**config.mk**
```make
export PLATFORM = ihp-sg13g2
export DESIGN_NAME = sine_sample_gen
export DESIGN_NICKNAME = d
export VERILOG_FILES = /design/src/rtl/sine_sample_gen_pkg.sv /design/src/rtl/sine_sample_gen_rom.sv /design/src/rtl/sine_sample_gen.sv
export SDC_FILE = /design/constraint.sdc
export NUM_CORES = 1
export LEC_CHECK = 0
export ABC_AREA = 1
export BUFFER_PORTS_ARGS = -buffer_cell sg13g2_buf_2
export CELL_PAD_IN_SITES_DETAIL_PLACEMENT = 0
export CELL_PAD_IN_SITES_GLOBAL_PLACEMENT = 2
export CORE_ASPECT_RATIO = 0.8
export CORE_MARGIN = 20
export CORE_UTILIZATION = 41
export CTS_CLUSTER_DIAMETER = 60
export DETAILED_ROUTE_END_ITERATION = 8
export PLACE_DENSITY = 0.86
export SLEW_MARGIN = 0
export SYNTH_ARGS = -nofsm -noshare
export SYNTH_HDL_FRONTEND = slang
export SYNTH_SLANG_ARGS = --single-unit
```
**constraint.sdc**
```tcl
create_clock -name clk -period 5.8 [get_ports clk]
set_input_delay 0.87 -clock clk [delete_from_list [all_inputs] [get_ports clk]]
set_output_delay 0.87 -clock clk [all_outputs]
set_load 0.05 [all_outputs]
```
**src/rtl/sine_sample_gen_pkg.sv**
```systemverilog
// sine_pkg: shared constants for the sine sample generator.
//   SAMPLES_PER_PERIOD : table entries per full sine period
//   QUARTER_LEN        : entries per quadrant (N/4)
//   QADDR_W            : address width of the quarter-wave table
//   DAC_W / MIDSCALE   : DAC code width and the zero-signal code
//   UNITY_GAIN         : gain value that leaves the wave unscaled
//   QUARTER_TABLE      : round(2047*sin(2*pi*k/200)), k = 0..50
package sine_pkg;
   localparam int SAMPLES_PER_PERIOD = 200;
   localparam int QUARTER_LEN        = SAMPLES_PER_PERIOD / 4;
   localparam int QADDR_W            = $clog2(QUARTER_LEN + 1);
   localparam int DAC_W              = 12;
   localparam int MIDSCALE           = 2048;
   localparam int UNITY_GAIN         = 256;

   localparam logic [DAC_W-1:0] QUARTER_TABLE [0:QUARTER_LEN] = '{
      12'd0,    12'd64,   12'd129,  12'd193,  12'd257,  12'd320,  12'd384,  12'd447,
      12'd509,  12'd571,  12'd633,  12'd693,  12'd754,  12'd813,  12'd872,  12'd929,
      12'd986,  12'd1042, 12'd1097, 12'd1151, 12'd1203, 12'd1255, 12'd1305, 12'd1354,
      12'd1401, 12'd1447, 12'd1492, 12'd1535, 12'd1577, 12'd1617, 12'd1656, 12'd1693,
      12'd1728, 12'd1762, 12'd1794, 12'd1824, 12'd1852, 12'd1879, 12'd1903, 12'd1926,
      12'd1947, 12'd1966, 12'd1983, 12'd1998, 12'd2011, 12'd2022, 12'd2031, 12'd2038,
      12'd2043, 12'd2046, 12'd2047
   };
endpackage

```
**src/rtl/sine_sample_gen_rom.sv**
```systemverilog
// sine_quarter_rom: registered quarter-wave lookup, one cycle of latency.
//   clk, rst_n : clock, async active-low reset
//   i_k        : quarter-table index 0..QUARTER_LEN
//   o_q        : |sin| magnitude Q[k], valid the cycle after i_k
module sine_quarter_rom
   import sine_pkg::*;
(
   input  logic               clk,
   input  logic               rst_n,
   input  logic [QADDR_W-1:0] i_k,
   output logic [DAC_W-1:0]   o_q
);
   logic [DAC_W-1:0] r_q;

   always_ff @(posedge clk or negedge rst_n) begin
      if (!rst_n)
         r_q <= '0;
      else if (i_k <= QADDR_W'(QUARTER_LEN))
         r_q <= QUARTER_TABLE[i_k];
      else
         r_q <= '0;
   end

   assign o_q = r_q;
endmodule

```
**src/rtl/sine_sample_gen.sv**
```systemverilog
// sine_sample_gen: table-driven sine DAC sample generator with gain/offset.
//   clk, rst_n         : clock, async active-low reset
//   i_phase_index      : table index from the DAC sequencer
//   i_cfg_load         : strobe capturing i_cfg_gain/i_cfg_offset as pending
//   i_cfg_gain         : unsigned gain, 256 = unity, clamps above 256
//   i_cfg_offset       : signed DC offset in LSBs
//   o_current_sample   : offset-binary DAC code, held between updates
//   o_sample_valid     : one-cycle pulse when o_current_sample updates
//   o_cfg_pending      : loaded config waiting for the next index-0 sample
//   o_sat_flag         : pulses with o_sample_valid when the sample clipped
//   o_phase_err        : sticky, set by an out-of-range phase index
// Pipeline: detect -> stage 1 (ROM + sign/gain/offset) -> stage 2 (scale,
// add, clip), so a sample lands exactly 2 clocks after its index changed.
module sine_sample_gen
   import sine_pkg::*;
#(
   parameter int SAMPLES_PER_PERIOD = sine_pkg::SAMPLES_PER_PERIOD,
   parameter int GAIN_W             = 9
) (
   input  logic              clk,
   input  logic              rst_n,
   input  logic [7:0]        i_phase_index,
   input  logic              i_cfg_load,
   input  logic [GAIN_W-1:0] i_cfg_gain,
   input  logic [11:0]       i_cfg_offset,
   output logic [11:0]       o_current_sample,
   output logic              o_sample_valid,
   output logic              o_cfg_pending,
   output logic              o_sat_flag,
   output logic              o_phase_err
);
   localparam int QL = SAMPLES_PER_PERIOD / 4;
   localparam int PW = DAC_W + 1 + GAIN_W + 1;

   // index tracking
   logic [7:0]          r_phase_q;
   logic                r_first;
   logic                w_new, w_oor, w_apply;
   logic [1:0]          w_quad;
   logic [7:0]          w_k, w_addr8;
   logic [QADDR_W-1:0]  w_rom_addr;
   // config
   logic [GAIN_W-1:0]   w_gain_clamp, r_pend_gain, r_act_gain, w_gain_use;
   logic signed [11:0]  r_pend_off, r_act_off, w_off_use;
   logic                r_cfg_pending;
   // pipeline
   logic [1:0]          r_vld_pipe;
   logic                r_s1_neg, r_s1_oor;
   logic [GAIN_W-1:0]   r_s1_gain;
   logic signed [11:0]  r_s1_off;
   logic [DAC_W-1:0]    w_q;
   logic signed [12:0]  w_s;
   logic signed [PW-1:0] w_prod, w_scaled;
   logic signed [14:0]  w_sum;
   logic [DAC_W-1:0]    w_clip;
   logic                w_clipped;
   logic [DAC_W-1:0]    r_sample;
   logic                r_sat, r_phase_err;

   // The first cycle after reset always counts as a new index so the
   // output is refreshed even if the sequencer is parked on one value.
   assign w_new   = r_first | (i_phase_index != r_phase_q);
   assign w_oor   = (i_phase_index >= 8'(SAMPLES_PER_PERIOD));
   assign w_apply = w_new & (i_phase_index == 8'd0) & r_cfg_pending;

   always_comb begin
      w_quad = 2'd0;
      w_k    = i_phase_index;
      if (i_phase_index >= 8'(3*QL)) begin
         w_quad = 2'd3;
         w_k    = i_phase_index - 8'(3*QL);
      end else if (i_phase_index >= 8'(2*QL)) begin
         w_quad = 2'd2;
         w_k    = i_phase_index - 8'(2*QL);
      end else if (i_phase_index >= 8'(QL)) begin
         w_quad = 2'd1;
         w_k    = i_phase_index - 8'(QL);
      end
   end

   // Odd quadrants read the table backwards; quadrants 2/3 are negated.
   assign w_addr8    = w_quad[0] ? (8'(QL) - w_k) : w_k;
   assign w_rom_addr = w_oor ? '0 : QADDR_W'(w_addr8);

   assign w_gain_clamp = (i_cfg_gain > GAIN_W'(UNITY_GAIN)) ? GAIN_W'(UNITY_GAIN) : i_cfg_gain;
   // The index-0 sample that triggers an apply already uses the new values.
   assign w_gain_use   = w_apply ? r_pend_gain : r_act_gain;
   assign w_off_use    = w_apply ? r_pend_off  : r_act_off;

   always_ff @(posedge clk or negedge rst_n) begin
      if (!rst_n) begin
         r_phase_q     <= '0;
         r_first       <= 1'b1;
         r_pend_gain   <= GAIN_W'(UNITY_GAIN);
         r_pend_off    <= '0;
         r_act_gain    <= GAIN_W'(UNITY_GAIN);
         r_act_off     <= '0;
         r_cfg_pending <= 1'b0;
         r_phase_err   <= 1'b0;
      end else begin
         r_phase_q <= i_phase_index;
         r_first   <= 1'b0;
         if (w_oor)
            r_phase_err <= 1'b1;
         if (w_apply) begin
            r_act_gain <= r_pend_gain;
            r_act_off  <= r_pend_off;
         end
         // A load coinciding with an apply becomes the next pending set.
         if (i_cfg_load) begin
            r_pend_gain   <= w_gain_clamp;
            r_pend_off    <= $signed(i_cfg_offset);
            r_cfg_pending <= 1'b1;
         end else if (w_apply) begin
            r_cfg_pending <= 1'b0;
         end
      end
   end

   sine_quarter_rom u_rom (
      .clk   (clk),
      .rst_n (rst_n),
      .i_k   (w_rom_addr),
      .o_q   (w_q)
   );

   // stage 1 side-band registers, parallel to the ROM read
   always_ff @(posedge clk or negedge rst_n) begin
      if (!rst_n) begin
         r_vld_pipe <= '0;
         r_s1_neg   <= 1'b0;
         r_s1_oor   <= 1'b0;
         r_s1_gain  <= GAIN_W'(UNITY_GAIN);
         r_s1_off   <= '0;
      end else begin
         r_vld_pipe <= {r_vld_pipe[0], w_new};
         r_s1_neg   <= w_quad[1];
         r_s1_oor   <= w_oor;
         r_s1_gain  <= w_gain_use;
         r_s1_off   <= w_off_use;
      end
   end

   // stage 2: scale with floor shift, add midscale and offset, clip
   assign w_s      = r_s1_neg ? -$signed({1'b0, w_q}) : $signed({1'b0, w_q});
   assign w_prod   = PW'(w_s) * $signed(PW'({1'b0, r_s1_gain}));
   assign w_scaled = w_prod >>> 8;
   assign w_sum    = 15'(w_scaled) + 15'(r_s1_off) + 15'(MIDSCALE);

   always_comb begin
      w_clip    = w_sum[DAC_W-1:0];
      w_clipped = 1'b0;
      if (w_sum < 15'sd0) begin
         w_clip    = '0;
         w_clipped = 1'b1;
      end else if (w_sum > 15'(2**DAC_W - 1)) begin
         w_clip    = '1;
         w_clipped = 1'b1;
      end
   end

   always_ff @(posedge clk or negedge rst_n) begin
      if (!rst_n) begin
         r_sample <= DAC_W'(MIDSCALE);
         r_sat    <= 1'b0;
      end else begin
         r_sat <= 1'b0;
         if (r_vld_pipe[0]) begin
            r_sample <= r_s1_oor ? DAC_W'(MIDSCALE) : w_clip;
            r_sat    <= ~r_s1_oor & w_clipped;
         end
      end
   end

   assign o_current_sample = r_sample;
   assign o_sample_valid   = r_vld_pipe[1];
   assign o_cfg_pending    = r_cfg_pending;
   assign o_sat_flag       = r_sat;
   assign o_phase_err      = r_phase_err;
endmodule

```
==> results of run 1 <==
stage by stage:
stage	cells	hold slack, ps
after floorplan	1736	193
after global placement	1763	210
after detailed placement	1763	213
after CTS	1795	231
after global routing	1795	235
final	1795	223
layout by cell type (no fill, tap or decap), types with 17 or more instances in the layout:
| master | n |
|---|---|
| nor2_1 | 160 |
| inv_1 | 234 |
| nand2_2 | 113 |
| nor2_2 | 23 |
| a21oi_1 | 68 |
| buf_2 | 47 |
| nand3_1 | 202 |
| xor2_1 | 48 |
| buf_1 | 48 |
| xnor2_1 | 92 |
| inv_2 | 18 |
| nand2b_1 | 49 |
| dfrbpq_1 | 81 |
| nor2b_1 | 22 |
| o21ai_1 | 93 |
| a21o_1 | 17 |
| nand2_1 | 372 |
area by class of cell:
type / count / area [um2]
clock buffers: 17 / 749
clock inverters: 15 / 81.6
fillers: 2886 / 24700
inverters: 241 / 1370
multi-input cells: 1345 / 12500
flip-flops and latches: 81 / 3970
tie cells: 1 / 7.26
repair buffers: 95 / 775
cell families after synthesis:
group / synth area share
other: 0.000389
flip-flops: 0.213
AND/OR/NAND/NOR: 0.457
XOR/XNOR: 0.109
buffers and inverters: 0.117
AO/OA/AOI/OAI: 0.104
Yosys cell counts, drive strengths merged:
cell and number:
nor4 1, and3 1, a21oi 73, nor2 183, a22oi 16, nand2b 53
nand4 13, dlygate4sd2 1, and2 13, a221oi 1, dfrbpq 81, tiehi 1
or2 5, xnor2 92, o21ai 93, xor2 48, buf 67, nand2 485
inv 241, nand3 202, nor3 12, nor2b 25, nand3b 12, a21o 17
sequential cells by signal (all words and copies together) (netlist names), 2 cells and up:
name,cells
r_vld_pipe,2
r_pend_off,12
r_pend_gain,9
r_s1_off,12
r_s1_gain,9
u_rom.o_q,11
o_current_sample,12
r_phase_q,8
power groups by stage:
stage / Clock (mW) / Combinational [mW] / Sequential [mW]
after floorplan: 0 / 0.990 / 0.977
after detailed placement: 0 / 1.26 / 0.925
after CTS: 0.617 / 1.27 / 0.918
after global placement: 0 / 1.25 / 0.924
final: 0.608 / 1.27 / 0.916
after global routing: 0.640 / 1.42 / 0.926
critical path: cells and delay by family, from the launching register on:
family	cells	cell delay, ps
xor+xnor	6	920
buf+inv	2	310
flops	1	190
simple gates	34	3420
worst max-delay path by stage:
stage,from,end,slack (ps),depth (start not counted)
2_1_floorplan,u_rom.o_q[0],o_current_sample[5],1840,42
3_3_place_gp,r_s1_neg,o_current_sample[1],980,42
3_5_place_dp,u_rom.o_q[1],o_current_sample[1],880,42
4_1_cts,u_rom.o_q[1],o_current_sample[1],860,42
5_1_grt,u_rom.o_q[0],o_current_sample[0],200,41
6_report,u_rom.o_q[1],o_current_sample[1],880,42
routing by layer:
metal	routed length, um	track usage	vias up	share of wire
Metal5	0	0	-	0
Metal4	586	0	0	0.016
Metal3	18800	0.143	123	0.51
Metal2	17800	0.164	4417	0.48
Metal1	-	-	5597	-
==> flow_summary_export.csv, run 1 <==
group,metric,value,unit
timing,max_slew_margin,0.806,
power,comb_power_share,0.454,
place,portBuffers,47,
setup_path,start_kind,"register",
floorplanning,core_area,0.0441,mm2
cts,htreeDepth,4,
synthesis,netlist-cell-type-count,36,
floorplanning,chipWidth,278,um
cts,cts_buffers,17,
synthesis,ys_warn_count,1,
detailed_routing,vias_per_cell,5.65,
outcome,status,"complete, but fails checks",
synthesis,ys_seq_area_frac,0.213,
timing,finalHoldViolations,0,
layout,drive_above_1_share,0.131,
synthesis,synthCells,1736,
setup_path,crit_path_end_kind,"register",
global_route,grt.total_usage,0.0764,
cts,clock_latency,300,ps
power,power_frac_seq,0.328,
timing,drv_fanout,1,
cts,clk_pin_slew,30,ps
hold_path,whs_path_depth,0,
synthesis,yosysTopAreaCell,"dfrbpq_1",
layout,layout.nets,1814,
layout,fin_util,0.441,
synthesis,avgSynthCellArea,10.7,um2
setup_path,cp.required,5970,ps
synthesis,ys_ff_latch,81,
power,total_power,2.79,mW
power,pwr-share-clk,0.218,
detailed_routing,vias,10137,
timing,tightest_slew,486,ps
power,leakage,1610,nW
setup_path,crit_path_frequent_cell,"nand2_2",
global_route,grt_pass1_vias,10373,
floorplanning,taps,0,
place,gp_congestion,0.508,
cts,clkSinkCount,81,
power,ir_drop,4.50,mV
hold_path,whs_endpoint,"r_vld_pipe[1]",
setup_path,arrival,5090,ps
timing,grt_setup_unrepaired,"false",
detailed_routing,drc,0,
setup_path,rr_startpoint,"u_rom.o_q[1]",
synthesis,synth_top_area_share,0.213,
hold_path,min-delay-start,"r_vld_pipe[0]",
global_route,antenna_found_initial,0,
run,maxCapViolCount,0,
power,switching_share,0.381,
detailed_routing,wl_per_cell,20.7,um
synthesis,syn-cell-area,0.0186,mm2
detailed_routing,drtPass1Iterations,4,
layout,diodes,0,
setup_path,rrSetupSlack,880,ps
floorplanning,dieArea,0.0642,mm2
setup_path,r2r_cells,42,
detailed_routing,drt_iter0_markers,379,
floorplanning,die_y,231,um
global_route,grt_max_degree,17,
layout,syn_to_final_growth,4.29,%
timing,period_needed,4920,ps
timing,period_share,0.848,
power,p_sw,1.06,mW
layout,fin_area,0.0194,mm2
cts,post_cts_resize_count,0,
global_route,grt_pass1_wl,60100,um
timing,setup_ws,883,ps
timing,drv_slew,0,
cts,cts_tree,"built",
setup_path,cp_slowest_stage_delay,300,ps
hold_path,hp-class,"reg -> reg",
global_route,grt_overflow,0,
synthesis,synth_area_leaders,"dfrbpq_1 (21%), nand2_1 (14%), nand3_1 (9.8%)",
cts,cts_root_buf,"buf_8",
timing,clock_skew,9.46,ps
detailed_routing,drt-total-wl,37200,um
power,p_int,1.72,mW
floorplanning,io_pins,48,
timing,max_freq,203,MHz
cts,cts_setup_buffers,0,
setup_path,path_class,"reg -> reg",
place,dpl.hpwl,31600,um
cts,cts.path.max_buffers,2,
setup_path,r2r-end,"o_current_sample[1]",
outcome,violations,"max-fanout violations",
synthesis,synth_nets,1768,
power,p_per_area,144,mW/mm2
setup_path,cp_max_fo,8,
place,dp_slack,883,ps
setup_path,cpMaxStageDelayCell,"nand2_1",
floorplanning,initial_utilization,0.423,
timing,setup_tns,0,ps
detailed_routing,ant_nets,0,
place,dpl-instance-area,0.0186,mm2
timing,setup-violations-final,0,
cts,postCtsHoldBufs,0,
floorplanning,rows,49,
(Power assumes the default switching activity.)
==> inputs of run 2 (changes only) <==
- CORE_UTILIZATION: 41 -> 35
- PLACE_DENSITY: 0.86 -> 0.77
- clock period: 5.8 -> 4.4 ns (I/O delays scaled with it)
==> flow_summary_export.csv, run 2 (same netlist as run 1, synthesis figures left out) <==
group,metric,value,unit
timing,setup-violations-final,0,
layout,drive_above_1_share,0.151,
floorplanning,taps,0,
cts,postCtsHoldBufs,0,
timing,clock_skew,8.89,ps
cts,clk_pin_slew,30,ps
layout,diodes,0,
setup_path,cp.required,4590,ps
setup_path,arrival,4570,ps
setup_path,start_kind,"register",
layout,syn_to_final_growth,12.4,%
power,power_frac_seq,0.307,
power,pwr-share-clk,0.207,
setup_path,path_class,"reg -> reg",
layout,mostFrequentLayoutCell,"nand2_1",
timing,max_freq,228,MHz
detailed_routing,drt_iter0_markers,488,
detailed_routing,drtPass1Iterations,5,
global_route,grt.total_usage,0.0723,
place,dpl.hpwl,34100,um
power,p_per_area,188,mW/mm2
global_route,grt_pass1_vias,10883,
floorplanning,die_y,246,um
timing,drv_fanout,1,
timing,drv_slew,0,
floorplanning,io_pins,48,
power,ir_drop,9.34,mV
setup_path,cp.buffers_inverters,16,
place,portBuffers,47,
floorplanning,chipWidth,298,um
floorplanning,initial_utilization,0.361,
outcome,status,"complete, but fails checks",
hold_path,whs_path_depth,0,
setup_path,cp_slowest_stage_delay,190,ps
cts,clock_latency,300,ps
outcome,violations,"max-fanout violations",
floorplanning,dieArea,0.0734,mm2
cts,cts_tree,"built",
timing,hold_ws,210,ps
setup_path,crit_path_frequent_cell,"nand2_2",
cts,htreeDepth,4,
timing,grt_setup_unrepaired,"true",
global_route,grt_overflow,0,
cts,cts.path.max_buffers,2,
setup_path,r2r_cells,52,
power,p_sw,1.50,mW
detailed_routing,drc,0,
detailed_routing,ant_nets,0,
detailed_routing,vias_per_cell,5.50,
timing,finalHoldViolations,0,
power,p_int,2.44,mW
setup_path,cpMaxStageDelayCell,"dfrbpq_2",
timing,period_share,0.997,
layout,layout_common_cells,"nand2_1 (355), inv_1 (234), nand3_1 (202), buf_1 (183), nor2_1 (153)",
layout,fin_util,0.406,
detailed_routing,vias,10780,
timing,max_slew_margin,0.833,
setup_path,crit_path_end_kind,"register",
global_route,antenna_found_initial,0,
place,place_inst,1840,
cts,cts_buffers,17,
power,switching_share,0.381,
place,dp_slack,-111,ps
setup_path,cp.depth,52,
power,leakage,1990,nW
floorplanning,rows,53,
global_route,grt_max_degree,17,
setup_path,cp_max_fo,7,
cts,clkSinkCount,81,
timing,tightest_slew,418,ps
detailed_routing,wl_per_cell,20.8,um
cts,cts_root_buf,"buf_8",
layout,stdcell_count,1961,
layout,n_fill_cell,3477,
global_route,grt_pass1_wl,64400,um
timing,setup_ws,12.1,ps
floorplanning,core_area,0.0516,mm2
detailed_routing,drt-total-wl,40700,um
power,comb_power_share,0.486,
run,maxCapViolCount,0,
setup_path,crit_family,"simple AND/OR/NAND/NOR gates",
place,gp_congestion,0.501,
hold_path,hp-class,"reg -> reg",
timing,period_needed,4390,ps
layout,layout.nets,1980,
## run 2: path summary, 6_finish.rpt
check                              start  slack [ps]                   to
setup / recovery            u_rom.o_q[1]          10  o_current_sample[5]
hold / removal             r_vld_pipe[0]         210        r_vld_pipe[1]
setup reg to reg            u_rom.o_q[1]          10  o_current_sample[5]
hold reg to reg            r_vld_pipe[0]         210        r_vld_pipe[1]
max in group asynchronous          rst_n        2630         u_rom.o_q[2]
min in group asynchronous          rst_n         610         r_s1_off[10]
## run 2: power groups by stage
stage	sequential (mW)	combinational (mW)	clock (mW)
final	1.21	1.92	0.815
after global routing	1.22	2.13	0.859
after CTS	1.21	1.86	0.827
after detailed placement	1.22	1.76	0
after global placement	1.22	1.76	0
after floorplan	1.29	1.31	0
## run 2: per-stage QoR
step	cell area [um2]	TNS [ps]	total power, mW
after global placement	19200	-14.5	2.98
final	21000	0	3.94
after global routing	21000	-5650	4.21
after CTS	20600	0	3.90
after detailed placement	19200	-857	2.98
after floorplan	18600	0	2.59
## run 2: final cells by class
| type | instances | area, um2 | share of cell area |
|---|---|---|---|
| Tie cell | 1 | 7.26 | 0.000346 |
| Inverter | 241 | 1370 | 0.0652 |
| Sequential cell | 81 | 3970 | 0.190 |
| Clock buffer | 17 | 749 | 0.0358 |
| Timing Repair Buffer | 261 | 2180 | 0.104 |
| Clock inverter | 15 | 81.6 | 0.00390 |
| Multi-Input combinational cell | 1345 | 12600 | 0.601 |
## run 2: worst reg2reg max path, delay by kind of cell, from the launching register on
kind	cells	stage delay (ps)
and+or+nand+nor	33	2610
AOI/OAI and AO/OA	1	70
DFF	1	190
xor gates and xnor gates	2	260
buffers and inverters	16	1120
## run 2: layer usage
| layer | vias up | track usage | wire (um) |
|---|---|---|---|
| Metal1 | 5916 | - | - |
| Metal5 | - | 0 | 0 |
| Metal3 | 126 | 0.136 | 20800 |
| Metal2 | 4738 | 0.154 | 19200 |
| Metal4 | 0 | 0.000349 | 634 |
## run 2: what timing repair did
action,4_1_cts,5_1_grt
cloned,0,0
setup buffers,62,28
resized for setup,19,25
endpoints found under the setup margin,12,13
pin swaps,45,44
==> inputs of run 3 (changes only) <==
- GPL_ROUTABILITY_DRIVEN: default -> 0
- PLACE_DENSITY: 0.77 -> 0.81
==> flow_summary_export.csv, run 3 (same netlist as run 1, synthesis figures left out) <==
group,metric,value,unit
outcome,status,"complete, but fails checks",
outcome,violations,"max-fanout violations, negative setup slack",
power,p_int,2.48,mW
cts,clock_latency,300,ps
setup_path,arrival,4610,ps
detailed_routing,drtPass1Iterations,4,
floorplanning,initial_utilization,0.361,
layout,mostFrequentLayoutCell,"nand2_1",
detailed_routing,vias,11092,
power,p_sw,1.52,mW
setup_path,path_class,"reg -> reg",
floorplanning,io_pins,48,
timing,tightest_slew,397,ps
global_route,grt_pass1_wl,66200,um
cts,cts.path.max_buffers,2,
setup_path,crit_path_frequent_cell,"nand2_2",
detailed_routing,wl_metal2,20200,um
timing,finalHoldViolations,0,
timing,period_needed,4420,ps
layout,syn_to_final_growth,16.9,%
layout,layout.area.seq,0.00397,mm2
setup_path,cp.required,4580,ps
power,total_power,4.01,mW
hold_path,whs_path_depth,0,
run,maxCapViolCount,0,
power,switching_share,0.380,
setup_path,cp_slowest_stage_delay,190,ps
global_route,antenna_found_initial,0,
detailed_routing,drt-total-wl,41900,um
detailed_routing,ant_nets,0,
timing,setup-violations-final,11,
timing,drv_fanout,1,
timing,max_slew_margin,0.842,
global_route,grt_max_degree,17,
timing,setup_ws,-22.9,ps
layout,fin_util,0.422,
place,dpl.hpwl,34800,um
timing,hold_ws,228,ps
detailed_routing,drc,0,
place,place_inst,1912,
layout,layout_common_cells,"nand2_1 (324), buf_1 (278), inv_1 (233), nand3_1 (202), nand2_2 (161)",
floorplanning,chipWidth,298,um
cts,cts_root_buf,"buf_8",
detailed_routing,metal3_length,21000,um
cts,clk_pin_slew,30,ps
timing,max_freq,226,MHz
layout,diodes,0,
timing,drv_slew,0,
layout,stdcell_count,2058,
power,p_per_area,184,mW/mm2
setup_path,cp_max_fo,7,
global_route,grt.total_usage,0.0734,
timing,grt_setup_unrepaired,"true",
layout,layout.nets,2077,
setup_path,crit_path_end_kind,"register",
cts,cts_tree,"built",
power,leakage,1940,nW
detailed_routing,route.metal4.wl,705,um
layout,multi_input_area,0.0128,mm2
cts,cts_buffers,17,
power,pwr-share-clk,0.200,
timing,clock_skew,9.62,ps
detailed_routing,drt_iter0_markers,388,
power,comb_power_share,0.497,
hold_path,hp-class,"reg -> reg",
detailed_routing,vias_per_cell,5.39,
floorplanning,core_area,0.0516,mm2
cts,htreeDepth,4,
floorplanning,die_y,246,um
floorplanning,dieArea,0.0734,mm2
cts,clkSinkCount,81,
timing,period_share,1.01,
setup_path,start_kind,"register",
power,ir_drop,17.9,mV
setup_path,r2r_cells,42,
global_route,grt_pass1_vias,11299,
cts,postCtsHoldBufs,0,
floorplanning,taps,0,
place,portBuffers,47,
detailed_routing,wl_per_cell,20.3,um
floorplanning,rows,53,
power,power_frac_seq,0.303,
setup_path,cpMaxStageDelayCell,"dfrbpq_2",
global_route,grt_overflow,0,
layout,n_fill_cell,3465,
layout,drive_above_1_share,0.167,
run 3: changes by cell type in the layout (fill, tap and decap cells not counted), moves of 2 or more:
cell | before | now
a21oi_1 | 65 | 60
buf_2 | 63 | 67
buf_1 | 183 | 278
nor2_1 | 153 | 151
nand2_1 | 355 | 324
nor2b_1 | 22 | 18
nor2b_2 | 3 | 7
buf_8 | 8 | 5
nor2_2 | 30 | 32
nand2_2 | 130 | 161
a21oi_2 | 8 | 13
run 3: metal layers:
| metal | global-route usage | vias up | share of wire |
|---|---|---|---|
| Metal1 | - | 6125 | - |
| Metal2 | 0.158 | 4827 | 0.48 |
| Metal3 | 0.137 | 140 | 0.50 |
| Metal4 | 0.000232 | 0 | 0.017 |
| Metal5 | 0 | - | 0 |
run 3: worst max-delay path: cells and delay by family (launching register included):
kind          cells  cell delay (ps)
buf+inv           3              380
xor+xnor          2              280
flops             1              190
simple gates     37             3450
run 3: power groups by stage:
stage                     Sequential [mW]  Combinational, mW  Clock, mW
final                                1.21               1.99      0.804
after global routing                 1.23               2.21      0.850
after CTS                            1.22               1.89      0.818
after detailed placement             1.22               1.81          0
after global placement               1.22               1.79          0
after floorplan                      1.29               1.31          0
run 3: layout make-up:
class                   count  area share
inverters                 241      0.0629
clock inverters            15     0.00375
clock buffers              17      0.0344
tie cells                   1    0.000333
flip-flops and latches     81       0.182
repair buffers            358       0.131
multi-input cells        1345       0.586
run 3: timing repair:
action                                  CTS  global route
setup buffers                            66            55
resized for setup                        48            36
endpoints found under the setup margin   12            13
pin swaps                                77           101
gates cloned                              0             0
run 3: path summary, 6_finish.rpt:
check | startpoint | to | slack, ps
hold / removal | r_vld_pipe[0] | r_vld_pipe[1] | 230
hold reg to reg | r_vld_pipe[0] | r_vld_pipe[1] | 230
max in group asynchronous | rst_n | r_s1_gain[4] | 2860
setup / recovery | u_rom.o_q[1] | o_current_sample[9] | -20
min in group asynchronous | rst_n | o_current_sample[3] | 580
setup reg to reg | u_rom.o_q[1] | o_current_sample[9] | -20
run 3: per-stage QoR:
stage / cell area (um2) / worst slack [ps] / setup TNS [ps]
after floorplan: 18600 / 442 / 0
after global placement: 19800 / -98.2 / -1120
after detailed placement: 19800 / -179 / -1790
after CTS: 21200 / -0.578 / -0.578
after global routing: 21800 / -464 / -5680
final: 21800 / -22.9 / -156
